===== src/rtl/afifo_pop_stream_if.sv =====
// Purpose: registered valid/ready word stream leaving the FIFO pop stage.
// Latency: none, this is a bundle of wires.
// Backpressure: the slave holds m_ready low to stall; the master keeps m_data/m_valid stable.
interface afifo_pop_stream_if #(
    parameter int DATA_WIDTH = 18
);
    logic [DATA_WIDTH-1:0] m_data;
    logic                  m_valid;
    logic                  m_ready;

    modport master (output m_data, output m_valid, input m_ready);
    modport slave  (input m_data, input m_valid, output m_ready);
endinterface


===== src/rtl/afifo_pop_stream.sv =====
// Purpose: drain the async FIFO pop side into a registered valid/ready stream via a credit-checked skid buffer.
// Latency: fifo_pop in cycle 0 -> m_valid in cycle RD_LAT+1; one word/cycle sustained.
// Backpressure: pops stop when skid + in-flight words would exceed SKID_DEPTH; optional underrun counter under AFIFO_POP_STREAM_ERRCNT_EN.
module afifo_pop_stream #(
    parameter int DATA_WIDTH = 18,
    parameter int RD_LAT     = 1,
    parameter int SKID_DEPTH = RD_LAT + 1
) (
    input  logic                  clock1,
    input  logic                  reset_n,
    input  logic                  fifo_empty,
    input  logic                  fifo_almost_empty,
    input  logic                  fifo_underrun,
    input  logic [DATA_WIDTH-1:0] fifo_dout,
    output logic                  fifo_pop,
    input  logic                  flush,
    output logic [15:0]           err_cnt,
    afifo_pop_stream_if.master    m_stream
);
    localparam int PW = (SKID_DEPTH > 1) ? $clog2(SKID_DEPTH) : 1;
    localparam int OW = $clog2(SKID_DEPTH + 1);
    localparam int CW = OW + 2;
    localparam logic [PW-1:0] PTR_LAST = PW'(SKID_DEPTH - 1);

    typedef enum logic [1:0] {IDLE, ACTIVE, DRAIN} state_t;

    state_t                state, state_nxt;
    logic [DATA_WIDTH-1:0] skid_mem [SKID_DEPTH];
    logic [PW-1:0]         wr_ptr, rd_ptr;
    logic [OW-1:0]         occ;
    logic [RD_LAT-1:0]     inflight;
    logic [CW-1:0]         infl_cnt;
    logic [1:0]            drain_cnt;
    logic                  pop_q;
    logic                  run;
    logic                  hs, wr_en, rd_en, credit_ok;

    function automatic logic [PW-1:0] ptr_inc(input logic [PW-1:0] p);
        return (p == PTR_LAST) ? '0 : p + 1'b1;
    endfunction

    assign m_stream.m_valid = (occ != '0);
    assign m_stream.m_data  = skid_mem[rd_ptr];

    // flush wins over both the returning word and the consumer handshake
    assign hs    = m_stream.m_valid && m_stream.m_ready;
    assign wr_en = inflight[RD_LAT-1] && !flush;
    assign rd_en = hs && !flush;

    // number of words popped but not yet landed in the skid buffer
    always_comb begin
        infl_cnt = '0;
        for (int i = 0; i < RD_LAT; i++) begin
            infl_cnt = infl_cnt + CW'(inflight[i]);
        end
    end

    // a slot is guaranteed for a new pop if buffered + in-flight - leaving < depth
    assign credit_ok = (CW'(occ) + infl_cnt) < (CW'(SKID_DEPTH) + CW'(hs));

    // pop decision and next state; run keeps fifo_pop low until the first edge after reset
    always_comb begin
        state_nxt = state;
        fifo_pop  = 1'b0;
        if (run && !flush && (state != DRAIN) && !fifo_empty &&
            !(pop_q && fifo_almost_empty) && credit_ok) begin
            fifo_pop = 1'b1;
        end
        case (state)
            IDLE:    if (fifo_pop) state_nxt = ACTIVE;
            ACTIVE:  if ((occ == '0) && (inflight == '0) && !fifo_pop) state_nxt = IDLE;
            DRAIN:   if (!flush && (drain_cnt <= 2'd1)) state_nxt = IDLE;
            default: state_nxt = IDLE;
        endcase
        if (flush) state_nxt = DRAIN;
    end

    // state register plus the post-flush wait that covers words still returning from the FIFO
    always_ff @(posedge clock1 or negedge reset_n) begin
        if (!reset_n) begin
            state     <= IDLE;
            drain_cnt <= 2'd0;
            run       <= 1'b0;
            pop_q     <= 1'b0;
        end else begin
            state <= state_nxt;
            run   <= 1'b1;
            pop_q <= fifo_pop;
            if (flush) begin
                drain_cnt <= 2'(RD_LAT);
            end else if ((state == DRAIN) && (drain_cnt != 2'd0)) begin
                drain_cnt <= drain_cnt - 2'd1;
            end
        end
    end

    // skid buffer, pointers, occupancy and in-flight tracking; flush discards everything
    always_ff @(posedge clock1 or negedge reset_n) begin
        if (!reset_n) begin
            for (int i = 0; i < SKID_DEPTH; i++) skid_mem[i] <= '0;
            wr_ptr   <= '0;
            rd_ptr   <= '0;
            occ      <= '0;
            inflight <= '0;
        end else if (flush) begin
            wr_ptr   <= '0;
            rd_ptr   <= '0;
            occ      <= '0;
            inflight <= '0;
        end else begin
            inflight <= RD_LAT'({inflight, fifo_pop});
            if (wr_en) begin
                skid_mem[wr_ptr] <= fifo_dout;
                wr_ptr           <= ptr_inc(wr_ptr);
            end
            if (rd_en) rd_ptr <= ptr_inc(rd_ptr);
            if (wr_en && !rd_en) begin
                occ <= occ + 1'b1;
            end else if (!wr_en && rd_en) begin
                occ <= occ - 1'b1;
            end
        end
    end

`ifdef AFIFO_POP_STREAM_ERRCNT_EN
    // saturating count of cycles with the FIFO reporting underrun
    always_ff @(posedge clock1 or negedge reset_n) begin
        if (!reset_n) begin
            err_cnt <= 16'd0;
        end else if (fifo_underrun && (err_cnt != 16'hFFFF)) begin
            err_cnt <= err_cnt + 16'd1;
        end
    end
`else
    logic unused_underrun;
    assign unused_underrun = fifo_underrun;
    assign err_cnt         = 16'd0;
`endif
endmodule


===== src/flat_wrapper.sv =====
// flat-port wrapper written by rule: the top's interface ports become plain ports
module afifo_pop_stream_flat 
#(
    parameter int DATA_WIDTH = 18,
    parameter int RD_LAT     = 1,
    parameter int SKID_DEPTH = RD_LAT + 1
)
  (clock1, reset_n, fifo_empty, fifo_almost_empty, fifo_underrun, fifo_dout, fifo_pop, flush, err_cnt, m_stream_m_data, m_stream_m_valid, m_stream_m_ready);
  afifo_pop_stream_if #(.DATA_WIDTH(DATA_WIDTH)) m_stream_i ();
  input  logic clock1;
  input  logic reset_n;
  input  logic fifo_empty;
  input  logic fifo_almost_empty;
  input  logic fifo_underrun;
  input  logic [DATA_WIDTH-1:0] fifo_dout;
  output logic fifo_pop;
  input  logic flush;
  output logic [15:0] err_cnt;
  output wire logic [$bits(m_stream_i.m_data)-1:0] m_stream_m_data;
  output wire logic [$bits(m_stream_i.m_valid)-1:0] m_stream_m_valid;
  input wire logic [$bits(m_stream_i.m_ready)-1:0] m_stream_m_ready;
  assign m_stream_m_data = m_stream_i.m_data;
  assign m_stream_m_valid = m_stream_i.m_valid;
  assign m_stream_i.m_ready = m_stream_m_ready;
  afifo_pop_stream #(.DATA_WIDTH(DATA_WIDTH), .RD_LAT(RD_LAT), .SKID_DEPTH(SKID_DEPTH)) u_core (.clock1(clock1), .reset_n(reset_n), .fifo_empty(fifo_empty), .fifo_almost_empty(fifo_almost_empty), .fifo_underrun(fifo_underrun), .fifo_dout(fifo_dout), .fifo_pop(fifo_pop), .flush(flush), .err_cnt(err_cnt), .m_stream(m_stream_i));
endmodule

===== config.mk =====
export PLATFORM = ihp-sg13g2
export DESIGN_NAME = afifo_pop_stream_flat
export DESIGN_NICKNAME = d
export VERILOG_FILES = /design/src/rtl/afifo_pop_stream_if.sv /design/src/rtl/afifo_pop_stream.sv /design/src/flat_wrapper.sv
export SDC_FILE = /design/constraint.sdc
export NUM_CORES = 1
export LEC_CHECK = 0
export BUFFER_PORTS_ARGS = -buffer_cell sg13g2_buf_2
export CORE_AREA = 22 22 114 117
export DETAILED_ROUTE_END_ITERATION = 7
export DIE_AREA = 0 0 136 139
export PLACE_DENSITY = 0.82
export SYNTH_ARGS = -nofsm -noshare
export SYNTH_HDL_FRONTEND = slang
export SYNTH_SLANG_ARGS = --single-unit

===== constraint.sdc =====
create_clock -name clock1 -period 0.8 [get_ports clock1]
set_input_delay 0.04 -clock clock1 [delete_from_list [all_inputs] [get_ports clock1]]
set_output_delay 0.04 -clock clock1 [all_outputs]
set_load 0.03 [all_outputs]

===== ihp-sg13g2_excerpts/config.mk =====
# Excerpt of ihp-sg13g2/config.mk
# The design's config.mk overrides what is set with ?=.
export DONT_USE_CELLS += \
sg13g2_lgcp_1 \
sg13g2_sighold \
sg13g2_slgcp_1 \
sg13g2_dfrbp_2
export MIN_ROUTING_LAYER    ?= Metal2
export MAX_ROUTING_LAYER    ?= Metal5

===== ihp-sg13g2_excerpts/tech.lef =====
# Excerpt of ihp-sg13g2/lef/sg13g2_tech.lef
LAYER Metal2
  TYPE ROUTING ;
  DIRECTION VERTICAL ;
  PITCH 0.48 ;
  WIDTH 0.20 ;
END Metal2
LAYER Metal3
  TYPE ROUTING ;
  DIRECTION HORIZONTAL ;
  PITCH 0.42 ;
  WIDTH 0.20 ;
END Metal3
LAYER Metal4
  TYPE ROUTING ;
  DIRECTION VERTICAL ;
  PITCH 0.48 ;
  WIDTH 0.20 ;
END Metal4
LAYER Metal5
  TYPE ROUTING ;
  DIRECTION HORIZONTAL ;
  PITCH 0.42 ;
  WIDTH 0.20 ;
END Metal5
# Excerpt of ihp-sg13g2/lef/sg13g2_stdcell.lef
SITE CoreSite
  CLASS CORE ;
  SIZE 0.48 BY 3.78 ;
END CoreSite

===== ihp-sg13g2_excerpts/setRC.tcl =====
# Excerpt of ihp-sg13g2/setRC.tcl
# Resistance in kohm and capacitance in pF, per um of wire. Final timing uses extracted values instead.
set_layer_rc -layer Metal2 -resistance 2.53519E-03 -capacitance 1.69121E-04
set_layer_rc -layer Metal3 -resistance 1.54329E-03 -capacitance 1.82832E-04
set_layer_rc -layer Metal4 -resistance 6.31424E-04 -capacitance 1.66454E-04
set_layer_rc -layer Metal5 -resistance 6.84051E-04 -capacitance 8.57431E-05
set_wire_rc -signal -resistance 2.07259E-03 -capacitance 1.73072E-04
set_wire_rc -clock -resistance 2.48603E-03 -capacitance 1.44812E-04

===== ihp-sg13g2_excerpts/cells.lib =====
/* Excerpt of the cell library that the flow read, with its values unchanged. It holds, for a
   selection of cell families, the type with the most total area after synthesis. It also covers
   part of the worst setup path after synthesis. Delay tables are given for some arcs of that path.
   Other cells, attributes and tables are omitted. */
/* ihp-sg13g2/lib/sg13g2_stdcell_typ_1p20V_25C.lib */
library (sg13g2_stdcell_typ_1p20V_25C) {
  delay_model : table_lookup;
  capacitive_load_unit (1,pf);
  leakage_power_unit : "1pW";
  time_unit : "1ns";
  voltage_unit : "1V";
  nom_temperature : 25;
  nom_voltage : 1.2;
  operating_conditions (sg13g2_stdcell_typ_1p20V_25C) {
    process : 1;
    temperature : 25;
    voltage : 1.2;
  }
  lu_table_template (TIMING_DELAY_7x7ds1) {
    variable_1 : input_net_transition;
    variable_2 : total_output_net_capacitance;
  }
  cell (sg13g2_buf_1) {
    area : 7.2576;
    cell_leakage_power : 110.317;
    pin (X) {
      direction : "output";
      function : "A";
    }
    pin (A) {
      direction : "input";
      capacitance : 0.00226339;
    }
  }
  cell (sg13g2_dfrbpq_1) {
    area : 48.9888;
    cell_leakage_power : 510.516;
    pin (Q) {
      direction : "output";
      function : "IQ";
      timing () {
        related_pin : "CLK";
        timing_sense : non_unate;
        timing_type : rising_edge;
        cell_fall (TIMING_DELAY_7x7ds1) {
          index_1 ("0.0186, 0.0966, 0.174, 0.3294, 0.6408, 1.263, 2.5074");
          index_2 ("0.001, 0.0234, 0.039, 0.0648, 0.108, 0.18, 0.3");
          values ( \
            "0.154285, 0.209118, 0.243731, 0.300859, 0.396453, 0.555453, 0.820278", \
            "0.191894, 0.246853, 0.281603, 0.338701, 0.434144, 0.593605, 0.857955", \
            "0.217177, 0.272107, 0.306819, 0.363899, 0.459339, 0.618299, 0.883161", \
            "0.253708, 0.308658, 0.343414, 0.400468, 0.495945, 0.654813, 0.919667", \
            "0.304544, 0.359502, 0.394272, 0.451322, 0.546755, 0.705678, 0.97054", \
            "0.373717, 0.428682, 0.463415, 0.520528, 0.615938, 0.774976, 1.03977", \
            "0.460282, 0.51517, 0.549932, 0.607023, 0.702482, 0.861511, 1.12629" \
          );
        }
      }
    }
    pin (CLK) {
      direction : "input";
      capacitance : 0.00276968;
    }
    pin (D) {
      direction : "input";
      capacitance : 0.00141962;
    }
    pin (RESET_B) {
      direction : "input";
      capacitance : 0.00508666;
    }
    ff (IQ,IQN) {
      clear : "RESET_B'";
      clocked_on : "CLK";
      next_state : "D";
    }
  }
  cell (sg13g2_mux2_1) {
    area : 18.144;
    cell_leakage_power : 246.339;
    pin (X) {
      direction : "output";
      function : "(!S*A0)+(S*A1)";
    }
    pin (A0) {
      direction : "input";
      capacitance : 0.00278055;
    }
    pin (A1) {
      direction : "input";
      capacitance : 0.00288461;
    }
    pin (S) {
      direction : "input";
      capacitance : 0.00505031;
    }
  }
  cell (sg13g2_nor4_1) {
    area : 10.8864;
    pin (Y) {
      direction : "output";
      function : "!(A+B+C+D)";
      timing () {
        related_pin : "D";
        timing_sense : negative_unate;
        timing_type : combinational;
        cell_rise (TIMING_DELAY_7x7ds1) {
          index_1 ("0.0186, 0.0966, 0.174, 0.3294, 0.6408, 1.263, 2.5074");
          index_2 ("0.001, 0.0234, 0.039, 0.0648, 0.108, 0.18, 0.3");
          values ( \
            "0.0712824, 0.340684, 0.524092, 0.827121, 1.33399, 2.17858, 3.58569", \
            "0.0957404, 0.36616, 0.550425, 0.854404, 1.36177, 2.2068, 3.61504", \
            "0.114737, 0.393262, 0.577371, 0.881373, 1.38924, 2.23396, 3.64324", \
            "0.142229, 0.450934, 0.636209, 0.939482, 1.44672, 2.29249, 3.70033", \
            "0.181979, 0.553765, 0.752806, 1.06226, 1.56895, 2.41377, 3.82111", \
            "0.239627, 0.705366, 0.941185, 1.28362, 1.81035, 2.65385, 4.05714", \
            "0.326447, 0.919395, 1.21411, 1.62979, 2.23262, 3.13332, 4.55137" \
          );
        }
      }
    }
    pin (A) {
      direction : "input";
      capacitance : 0.00298675;
    }
    pin (B) {
      direction : "input";
      capacitance : 0.003003;
    }
    pin (C) {
      direction : "input";
      capacitance : 0.00297233;
    }
    pin (D) {
      direction : "input";
      capacitance : 0.00283259;
    }
  }
}

---- Cells and area after synthesis, for the excerpt's cell types ----
instances and area
  cell type                      count  area of all instances (um^2)
  dfrbpq_1                       46     2253.5
  mux2_1                         47     852.8
  buf_1                          16     116.1
  nor4_1                         1      10.9
  types not in the excerpt (26)  54     713.1
  all cells                      164    3946.3

---- Cell delays on the worst setup path before layout ----
OpenSTA, ideal clock, no wires.
start of the path
  path kind ............................... register to register
  clock arrival at the launching flip-flop .. 0.0000 ns
arcs
  cell type  arc       transitions   input slew (ns)  load capacitance (pF)  cell delay (ns)
  dfrbpq_1   CLK -> Q  rise -> fall  0.0000           0.0274                 0.2091
  and2_1     A -> X    fall -> fall  0.0908           0.0027                 0.0919
  nor4_1     D -> Y    fall -> rise  0.0221           0.0068                 0.1417
  o21ai_1    B1 -> Y   rise -> fall  0.1751           0.0059                 0.0923
  nor2b_1    A -> Y    fall -> rise  0.0725           0.0314                 0.2388
end of the path
  arrival ................................. 0.7738 ns
  data required time ...................... 0.6018 ns
  path slack .............................. -0.1720 ns

==> run metrics <==
Mean Syn Cell Area=24.1 um^2; PwrDens=1070 nW/um^2; count of different cell masters after synthesis=30; CP startpoint kind=register; Worst VDD drop=approximately 4.4 mV; clock root buffer=buf_4; Die ar.=roughly 19000 um^2; routed wire length per instance=between 20 and 30 um; CTS tree=done; RSZ-0062 raised after global routing=true; Metal4 Usage GRT=0%; count leader, synth=mux2_1; sequential-to-total area share from yosys stat=57.1%; GR Util Metal2=14.4%; YS warnings=1; Hold Vio Cnt, Final=0; WP data arrival=a little over 1000 ps; CP Capture Type=output pin; top-area cell type share of the netlist area=57.1%; Cells after DPL=223; status=finished, violations left; Top delay family on crit path=simple AND/OR/NAND/NOR gates; Crit Path Max Fanout=3; Chip Height=139 um; fin cells=roughly 270; clock network fraction of total power=between 10% and 20%; synth top area cells=dfrbpq_1 57%, mux2_1 22%, mux2_2 4.0%; sum of buffers and inverters on the critical path=1; gr busiest metal=Metal2; H-tree levels=3; worst-path cell with the longest stage delay=dfrbpq_1; NetSw=about 1.1 mW; Clock Latency Late Sink=approximately 230 ps; Main synth FF type=dfrbpq_1; core area=8320 um^2; via count=roughly 1500; DR DRC count=0; Die X=approximately 140 um; Area growth syn-to-layout=34.1%; max-fanout violation count=0; Pleak=237 nW; Yosys reg bits=46; Top Ports=61; critical-path cell list=nor2b_2 -> nor4_2 -> o21ai_1 -> nor2b_2 -> buf_8; fin nets=289; share of layout cells above drive strength 1=33.8%; antenna cells=0; Hold Crit Class=in2reg; Syn Std Cell Area=around 3900 um^2; clk slew on worst S/H paths=around 50 ps; initial antenna violation count=0; WHS=91.5 ps; Via density=between 5 and 6; fin crit period=between 1000 and 1500 ps; DR pass1 iterations=4; WL Metal2=about 4.1 mm; grt total ovfl=0; Final ANT Viol Nets=0; Gate power share=between 10% and 20%; CTS Buf Count=9; Fmax achieved=948 MHz; worst-margin pin slew=roughly 210 ps; vias in the first global route=between 1500 and 2000; Post-Syn Instances=164; n_taps=0; post-DP HPWL=5.28 mm; Slew HR=about nine tenths; buffers added on ports=43; Final Instance Area=5290 um^2; Internal=around 4.5 mW; final worst-path cycle share=132%; Metal4 wire length=about 180 um; first-pass GRT wire length=around 11 mm; final WL=7.36 mm; Placed Area=around 4400 um^2; GPL Wtd Cong=between 0.5 and 0.6; sw frac=between 15 and 20%; Post-synth top cells=47 x mux2_1, 46 x dfrbpq_1, 16 x buf_1; Metal3 wire len=3.05 mm; Rows=24; Metal3 Use GR=around 8.2%; overall power=approximately 5.6 mW; final setup fails=58; Initial Utilization=47.4%; sequential share of power=63.1%; largest net degree at the start of global routing=9; Total GRT Usage=between 5 and 6%; failing checks=setup timing; slowest cell delay on critical path=approximately 230 ps; worst path required time=760 ps; DRT iter0 DRCs=43; Num Clock Sinks=46; final worst clock skew=approximately 5.2 ps; fin worst setup slack=-255 ps; kind of critical path=reg2out; Synth area leader=dfrbpq_1; Max clock buf depth=2; CP most frequent cell=nor2b_2; Max Cap Viol=0; Final Max Tran Viols=0
kinds of logic (layout without fill, tap and decap cells):
| group | count (synthesis) | in the layout | synth area share [%] |
|---|---|---|---|
| AOI/OAI and AO/OA | 10 | 10 | 2.39 |
| xor gates and xnor gates | 3 | 3 | 1.10 |
| buffers and inverters | 25 | 115 | 7.72 |
| DFF | 46 | 46 | 57.1 |
| muxes | 55 | 55 | 25.7 |
| other | 2 | 17 | 0.368 |
| and+or+nand+nor | 23 | 23 | 5.66 |
sequential cells by signal (all words and copies together) (netlist names):
signal / flops
u_core.drain_cnt: 2
u_core.inflight: 1
u_core.occ: 2
u_core.rd_ptr: 1
u_core.run: 1
u_core.skid_mem: 36
u_core.state: 2
u_core.wr_ptr: 1
worst register-to-register path, stage by stage, from the launching register on:
cell,delay [ps]
dfrbpq_2,200
buf_8,80
buf_8,70
inv_4,30
nor3_2,130
buf_2,130
buf_8,90
mux2_1,160
power by group through the flow:
stage	sequential [mW]	combinational, mW	clock [mW]
2_1_floorplan	3.57	0.631	0
3_3_place_gp	3.60	0.890	0
3_5_place_dp	3.60	0.904	0
4_1_cts	3.57	1.07	1.02
5_1_grt	3.58	1.16	1.11
6_report	3.56	1.09	0.994
area by class of cell:
| class | count | area (um^2) |
|---|---|---|
| clock buffer | 14 | 167 |
| clock inverter | 2 | 10.9 |
| fill | 386 | 3030 |
| inverter | 2 | 16.3 |
| multi-input combinational | 91 | 1400 |
| sequential | 46 | 2260 |
| tie | 17 | 123 |
| timing repair buffer | 97 | 1310 |
layer usage:
layer	part of all wire (%)	vias up
Metal3	41	34
Metal4	2.4	0
Metal1	-	779
Metal2	56	647
Metal5	0	-
worst paths after layout:
check | startpoint | to | slack (ps) | depth (start not counted)
max in group asynchronous | reset_n | u_core.skid_mem[30] | 460 | 3
setup / recovery | u_core.state[0] | fifo_pop | -260 | 5
hold / removal | flush | u_core.occ[0] | 90 | 3
setup reg to reg | u_core.inflight | u_core.skid_mem[28] | -180 | 7
min in group asynchronous | reset_n | u_core.skid_mem[27] | 150 | 2
hold reg to reg | u_core.drain_cnt[1] | u_core.drain_cnt[1] | 300 | 2
cells in the final DEF, fill, tap and decap left out:
master,instances
a21oi_2,1
mux2_2,8
tielo,16
inv_1,3
nand2_1,3
tiehi,1
dfrbpq_1,42
a21oi_1,3
buf_2,29
xor2_1,1
buf_1,22
and2_1,1
nand3b_1,3
nand2b_1,3
or3_1,1
xnor2_1,2
buf_16,1
nor3_2,2
inv_4,1
nand3_1,1
nor4_2,1
mux2_1,47
dfrbpq_2,4
nor2_1,4
a21o_1,1
buf_8,13
or2_1,1
nor2b_2,3
o21ai_1,5
buf_4,28
dlygate4sd3_1,18
through the flow:
stage / utilization [%] / setup TNS (ps) / worst slack [ps]
5_1_grt: 63.6 / -8870 / -343
4_1_cts: 60.4 / -7220 / -245
3_3_place_gp: 52.5 / -299 / -25.7
3_5_place_dp: 52.5 / -1020 / -66.0
6_report: 63.6 / -5800 / -255
2_1_floorplan: - / -121 / -12.1
what timing repair did:
action / 4_1_cts / 5_1_grt
endpoints found under the hold margin: 16 / 10
resized for setup: 38 / 18
endpoints found under the setup margin: 47 / 60
hold buffers: 12 / 6
pin swaps: 4 / 3
setup buffers: 10 / 7
(Power assumes the default switching activity.)
